`config.mk`:
```
export PLATFORM = ihp-sg13g2
export DESIGN_NAME = cache_set_ctrl
export DESIGN_NICKNAME = d
export VERILOG_FILES = /design/src/rtl/cache_set_ctrl.sv
export SDC_FILE = /design/constraint.sdc
export NUM_CORES = 2
export LEC_CHECK = 0
export BUFFER_PORTS_ARGS = -buffer_cell sg13g2_buf_2
export CAP_MARGIN = 20
export CELL_PAD_IN_SITES_DETAIL_PLACEMENT = 0
export CELL_PAD_IN_SITES_GLOBAL_PLACEMENT = 1
export CORE_MARGIN = 18
export CORE_UTILIZATION = 34
export CTS_CLUSTER_SIZE = 6
export DETAILED_ROUTE_END_ITERATION = 6
export PLACE_DENSITY_LB_ADDON = 0.12
export SYNTH_ARGS = -nofsm -noshare
export SYNTH_HDL_FRONTEND = slang
export SYNTH_SLANG_ARGS = --single-unit
```
`constraint.sdc`:
```
create_clock -name clk -period 3.39 [get_ports clk]
set_input_delay 0.5085 -clock clk [delete_from_list [all_inputs] [get_ports clk]]
set_output_delay 0.5085 -clock clk [all_outputs]
set_load 0.01 [all_outputs]
```
`src/rtl/cache_set_ctrl.sv`:
```
// Single-set, WAYS-way associative cache controller with true-LRU replacement.
// Serves one lookup at a time; misses fetch a line from memory and fill a victim way.
module cache_set_ctrl #(
  parameter int WAYS   = 8,
  parameter int TAG_W  = 20,
  parameter int LINE_W = 128
) (
  input  logic              clk,
  input  logic              rst,
  input  logic              req_valid,
  output logic              req_ready,
  input  logic [TAG_W-1:0]  req_tag,
  input  logic              req_we,
  input  logic [LINE_W-1:0] req_wdata,
  output logic              rsp_valid,
  output logic              rsp_hit,
  output logic [LINE_W-1:0] rsp_data,
  output logic              mem_req_valid,
  input  logic              mem_req_ready,
  output logic [TAG_W-1:0]  mem_req_tag,
  input  logic              mem_fill_valid,
  input  logic [LINE_W-1:0] mem_fill_data
);

  localparam int AW = $clog2(WAYS);

  typedef enum logic [2:0] {
    IDLE,
    LOOKUP,
    MISS_REQ,
    MISS_WAIT,
    RESP
  } state_t;

  state_t state_q, state_d;

  logic [TAG_W-1:0]  tag_q;
  logic              we_q;
  logic [LINE_W-1:0] wdata_q;

  logic [WAYS-1:0]   way_valid;
  logic [TAG_W-1:0]  way_tag  [WAYS];
  logic [LINE_W-1:0] way_line [WAYS];
  logic [AW-1:0]     way_age  [WAYS];

  logic [AW-1:0]     victim_q, victim_d, hit_idx, acc_way;
  logic              hit, accept, lookup_hit, fill_take, hit_q;
  logic [LINE_W-1:0] data_q, new_line;

  assign accept     = req_valid & req_ready;
  assign lookup_hit = (state_q == LOOKUP) && hit;
  assign fill_take  = (state_q == MISS_WAIT) && mem_fill_valid;
  assign acc_way    = (state_q == LOOKUP) ? hit_idx : victim_q;

  always_comb begin
    hit     = 1'b0;
    hit_idx = '0;
    for (int i = WAYS - 1; i >= 0; i--) begin
      if (way_valid[i] && (way_tag[i] == tag_q)) begin
        hit     = 1'b1;
        hit_idx = AW'(i);
      end
    end
  end

  // Oldest way is the fallback; any invalid way overrides it, lowest index winning.
  always_comb begin
    victim_d = '0;
    for (int i = WAYS - 1; i >= 0; i--) begin
      if (way_age[i] == AW'(WAYS - 1)) victim_d = AW'(i);
    end
    for (int i = WAYS - 1; i >= 0; i--) begin
      if (!way_valid[i]) victim_d = AW'(i);
    end
  end

  always_comb begin
    new_line = way_line[acc_way];
    if (we_q)                         new_line = wdata_q;
    else if (state_q == MISS_WAIT)    new_line = mem_fill_data;
  end

  always_comb begin
    state_d = state_q;
    case (state_q)
      IDLE:      if (accept) state_d = LOOKUP;
      LOOKUP:    state_d = hit ? RESP : MISS_REQ;
      MISS_REQ:  if (mem_req_ready) state_d = MISS_WAIT;
      MISS_WAIT: if (mem_fill_valid) state_d = RESP;
      RESP:      state_d = IDLE;
      default:   state_d = IDLE;
    endcase
  end

  // Control state, valid bits and LRU ages; ages stay a permutation of 0..WAYS-1.
  always_ff @(posedge clk or posedge rst) begin
    if (rst) begin
      state_q   <= IDLE;
      way_valid <= '0;
      hit_q     <= 1'b0;
      data_q    <= '0;
      for (int i = 0; i < WAYS; i++) way_age[i] <= AW'(i);
    end else begin
      state_q <= state_d;
      if (lookup_hit || fill_take) begin
        hit_q  <= lookup_hit;
        data_q <= new_line;
        for (int i = 0; i < WAYS; i++) begin
          if (way_age[i] < way_age[acc_way]) way_age[i] <= way_age[i] + AW'(1);
        end
        way_age[acc_way] <= '0;
      end
      if (fill_take) way_valid[acc_way] <= 1'b1;
    end
  end

  // Tag/line storage and request registers are qualified by valid bits, so no reset.
  always_ff @(posedge clk) begin
    if (accept) begin
      tag_q   <= req_tag;
      we_q    <= req_we;
      wdata_q <= req_wdata;
    end
    if (state_q == LOOKUP) victim_q <= victim_d;
    if ((lookup_hit && we_q) || fill_take) way_line[acc_way] <= new_line;
    if (fill_take) way_tag[acc_way] <= tag_q;
  end

  assign req_ready     = (state_q == IDLE) && !rst;
  assign rsp_valid     = (state_q == RESP);
  assign rsp_hit       = rsp_valid & hit_q;
  assign rsp_data      = rsp_valid ? data_q : '0;
  assign mem_req_valid = (state_q == MISS_REQ);
  assign mem_req_tag   = mem_req_valid ? tag_q : '0;

endmodule

```
## Yosys cells after proc, flatten, opt, wreduce, memory -nomap -nowiden

Memories as Yosys holds them, arrays and structs flattened.
Index checks and enable logic that the tools add are counted.

| operators by class | value |
|---|---|
| add/sub/neg operators | 8 |
| multiply operators | 0 |
| div/mod/pow operators | 0 |
| $lt $le $gt $ge | 12 |
| equality and inequality tests | 23 |
| shifts and indexed selects | 0 |
| muxes and demuxes | 68 |
| bitwise gates (word level) | 6 |
| reduce and logical (&&, ||, !) cells | 21 |

Operator list:

| operator | number |
|---|---|
| two-way mux 128 bit | 3 |
| equality test 20 bit | 8 |
| two-way mux 3 bit | 44 |
| equality test 3 bit (second input constant) | 9 |
| adder 3 x 1 -> 3 bit (second input constant) | 8 |
| bitwise AND 24 bit | 1 |
| less-than comparator 3 bit | 8 |
| inverter 24 bit | 1 |
| two-way mux 20 bit | 1 |
| logical AND 1 bit | 14 |
| two-way mux 1 bit | 14 |
| case mux 3 bit (4 select lines) | 1 |
| binary-select mux 3 bit (select 3 bit) | 1 |
| demux 3 bit (select 3 bit) | 1 |
| bitwise OR 8 bit | 1 |
| equality test 3 x 2 -> 1 bit (second input constant) | 2 |
| greater-or-equal comparator 4 bit (second input constant) | 1 |
| less-than comparator 3 x 4 -> 1 bit (second input constant) | 1 |
| less-than comparator 4 x 1 -> 1 bit (second input constant) | 1 |
| two-way mux 2 bit | 2 |
| inequality test 2 bit (second input constant) | 2 |
| inverter 3 -> 4 bit | 1 |
| AND reduction 4 bit | 1 |
| demux 1 bit (select 3 bit) | 1 |
| 9 further kinds | 11 |

| storage, ports and cells | value |
|---|---|
| register bits after elaboration | 316 |
| latch bits | 0 |
| RAM bits | 1184 |
| memory bits (read-only) | 0 |
| input port bits | 282 |
| output and inout port bits | 152 |
| logic and storage cells | 158 |
| memories | 2 |

Memories:

| name | words | bits a word | rd ports | clocked after memory_dff | write ports | line | source |
|---|---|---|---|---|---|---|---|
| way_line | 8 | 128 | 1 | 0 | 1 | 43 | `logic [LINE_W-1:0] way_line [WAYS];` |
| way_tag | 8 | 20 | 8 | 0 | 1 | 42 | `logic [TAG_W-1:0] way_tag [WAYS];` |

## Longest topological paths before layout

An unclocked memory read counts as a cell.

| depth | value |
|---|---|
| word-level depth | 20 |
| gate-level depth with buffers | 20 |
| mapped depth without buffers | 13 |

## Least setup slack after synthesis

OpenSTA, ideal clock, no wires.

| timing path | value |
|---|---|
| path type | register -> register |
| start | register tag_q[9] |
| end | memory way_line[0][82] |
| setup time | 0.122 ns |
| arrival time | 2.127 ns |
| setup slack | 1.141 ns |
| stages on the path, launching flop included | 18 |
| cells stage by stage | dfrbpq_1 -> buf_16 -> xnor2_1 -> nand4_1 -> nor4_2 -> and4_1 -> or3_1 -> a21o_1 -> buf_8 -> buf_8 -> buf_8 -> buf_4 -> mux2_1 -> mux4_1 -> a21oi_1 -> o21ai_1 -> buf_2 -> mux2_1 |

| between the ends | value |
|---|---|
| word-level cells in the longest chain between the ends | 15 |
| elaborated cells between the ends (all ways) | 41 |
| those cells by class | eq/ne: 8; mux: 21; reduce/logical: 11; memory: 1 |

RTL lines:

| element | line | source |
|---|---|---|
| from (decl) | 37 | `logic [TAG_W-1:0] tag_q;` |
| from (signal assigned) | 120 | `tag_q <= req_tag;` |
| parallel branches: the longest is 15 deep, another holds memory (8 x 128 bit) | - |  |
| to (decl) | 43 |  |

Several ways; the timed one is not identified.

## Final worst setup path

| timing path | value |
|---|---|
| start | register tag_q[13] |
| end | memory way_line[5][127] |

Same word-level chain as after synthesis.

==> flow_summary.ini <==
[power]
ir_drop_uv = 21700
p_clk_frac = 0.306
power.leakage_nw = 14900
p_comb_frac = 0.257
power_frac_seq = 0.437
powerDensity_mw_per_mm2 = 413
swShare = 0.254
p_int_mw = 51.0
power_switching_mw = 17.4

[placement]
post-dp-hpwl_mm = 251
place_congestion = 0.501
port_buffers = 433
placed_cell_area_mm2 = 0.149

[logic_synthesis]
ys_types = 40
synth_mux_area_frac = 0.230
synth-seq-cells = 1500
synthCells = 5860
syn_avg_cell_area_um2 = 22.5
yosys.area_share.simple = 0.0584
synthFlopType = dfrbpq_1
synth_comb_area_leader = multiplexers
synth_area_mm2 = 0.132
synth-compound-area-share = 0.0761
seq_area_frac_synth = 0.558
ys.warnings.count = 1
synth_xor_area_frac = 0.0169

[detailed_routing]
vias = 49400
routed_wirelength_mm = 327
drcViolationCount = 0
dr.pass1.iters = 5
wl_per_cell_um = 38.7
first_iter_violations = 1942
via_per_inst = 5.83
antenna_left = 0

[min_path]
min_path_type = input port to register
hp-start = req_tag[18]

[layout]
area_growth_pct = 26.1
final_cell_mix = mux2_1 (1568), dfrbpq_1 (1488), tiehi (1336), buf_2 (656), buf_1 (575)
nets = 8742
final_common_cell = mux2_1
final_area_mm2 = 0.166
drive_above_1_share = 0.161
num_antenna_cells = 0

[grt]
grt_pass1_vias = 54600
grt_pass1_wl_mm = 464
grt-ovfl-total = 0
grt_max_degree = 17
grt_use_total = 0.0952
antenna_found_initial = 7

[timing]
period_share = 0.938
hold_slack_ps = 246
fin_skew_ps = 14.7
period_needed_ps = 3180
slew_violations = 0
max_slew_margin = 0.694
worst_slew_pin_slew_ps = 767
setup_viol_count_final = 0
fmax_mhz = 314
drv_fanout = 1
hold_viol_final = 0

[floorplan]
start_util = 0.341
die_area_mm2 = 0.433
rows = 164
core_area_mm2 = 0.385
dieHeight_um = 658
io_pins = 434
die_w_um = 658
nWellTaps = 0

[clock_network]
tritoncts = done
htree_levels = 6
cts_made_buffers = 331
ctsLongestPathBuffers = 4
path_clk_slew_ps = 20
root_buffer = buf_16
clock_latency_ps = 460
clock-sinks = 1500

[critical_path]
crit_start = tag_q[13]
arrival_ps = 3510
required_ps = 3720
path_buf_inv = 9
crit_path_end_kind = register
path_max_fanout = 8
start_kind = register
critical-path-max-stage-delay_ps = 280
critPathSlowestCell = xnor2_1
crit_family = buffers and inverters
worstPathCellList = xnor2_1, nand4_1, buf_1, nor4_2, a22oi_1, or3_1, a21oi_2, buf_8, buf_16, buf_1, buf_8, buf_8, buf_1, mux2_1, a22oi_1, o21ai_1, nor2_2, o21ai_1, buf_4, buf_2, mux2_1
crit_type = register to register
r2r_start = tag_q[13]

[outcome]
violations = max-fanout violations
outcome = finished, violations left

[run]
maxCapViolations = 0
[power by group through the flow]
| stage | Sequential [mW] | Combinational (mW) | Clock [mW] |
|---|---|---|---|
| finish | 29.9 | 17.6 | 20.9 |
| global route | 30.2 | 19.4 | 21.9 |
| CTS | 30.0 | 17.8 | 21.1 |
| detailed placement | 30.2 | 17.6 | 0 |
| global placement | 30.1 | 17.6 | 0 |
| floorplan | 29.4 | 10.8 | 0 |
[timing repair]
| action | 4_1_cts | 5_1_grt |
|---|---|---|
| hold buffers | 39 | 0 |
| gates cloned | 0 | 0 |
| pin swaps | 14 | 49 |
| endpoints found under the hold margin | 39 | 0 |
| setup endpoints to repair | 581 | 897 |
| resized for setup | 22 | 56 |
| setup buffers | 12 | 29 |
[Yosys cell counts, types with 3 or more instances]
cell	instances	area [µm²]
dfrbpq_1	1500	73500
buf_8	78	1840
mux2_1	1568	28400
buf_1	177	1280
a21oi_1	174	1580
nor2_1	143	1040
nor2_2	4	43.5
nor3_1	15	136
nand2_2	5	54.4
a21o_2	3	43.5
nand3_1	37	336
buf_2	237	2150
xor2_1	35	508
inv_1	47	256
nor2b_1	7	63.5
a21oi_2	5	72.6
buf_4	154	2240
a221oi_1	123	1790
o21ai_1	467	4240
nand2b_1	35	318
and2_1	194	1760
a21o_1	38	483
xnor2_1	118	1710
nor4_1	18	196
nand2_1	384	2790
mux4_1	49	1870
a22oi_1	167	1810
and3_2	6	76.2
or2_1	9	81.6
nor4_2	10	218
nand4_1	35	381
or3_1	6	76.2
[registers in the layout (all words and copies together) (netlist names)]
name and cells:
victim_q 3, hit_q 1, data_q 128, way_valid 8, way_line 1024, way_age 24, tag_q 20, wdata_q 128
we_q 1, way_tag 160, state_q 3
[layout make-up]
type / count / area [µm²]
Timing Repair Buffer: 1580 / 16800
Inverter: 48 / 265
Tie cell: 1336 / 9700
Fill cell: 22500 / 219000
Clock buffer: 337 / 15300
Multi-Input combinational cell: 3663 / 50300
Sequential cell: 1500 / 73500
[final timing paths]
check / endpoint / slack, ps / cells past startpoint
setup / recovery: way_line[5][127] / 210 / 21
hold / removal: tag_q[18] / 250 / 2
setup reg to reg: way_line[5][127] / 210 / 21
hold reg to reg: way_line[2][58] / 280 / 2
max in group asynchronous: data_q[94] / 2050 / 5
min in group asynchronous: data_q[117] / 760 / 3
[per-stage QoR]
stage	total power, mW	std cells	worst slack, ps	setup TNS, ps	utilization
2_1_floorplan	40.2	7195	1140	0	-
3_3_place_gp	47.7	8047	-393	-20790	0.387
3_5_place_dp	47.8	8047	-379	-22950	0.387
4_1_cts	68.9	8435	0.413	0	0.429
5_1_grt	71.5	8464	-0.0502	-0.0502	0.430
6_report	68.5	8464	209	0	0.430
[metal layers]
metal | up-vias | global-route usage | wire, µm
Metal2 | 23100 | 0.215 | 166000
Metal4 | 5 | 0.000463 | 3300
Metal5 | - | 0.0000619 | 89
Metal3 | 419 | 0.169 | 157000
Metal1 | 25900 | - | -
[logic make-up (layout without fill, tap and decap cells)]
family	after synthesis	in the layout
compound gates	977	977
xor+xnor	153	153
buf+inv	696	1965
flops	1500	1500
mux	1617	1617
other cells	1	1336
simple gates	916	916
(Power assumes the default switching activity.)
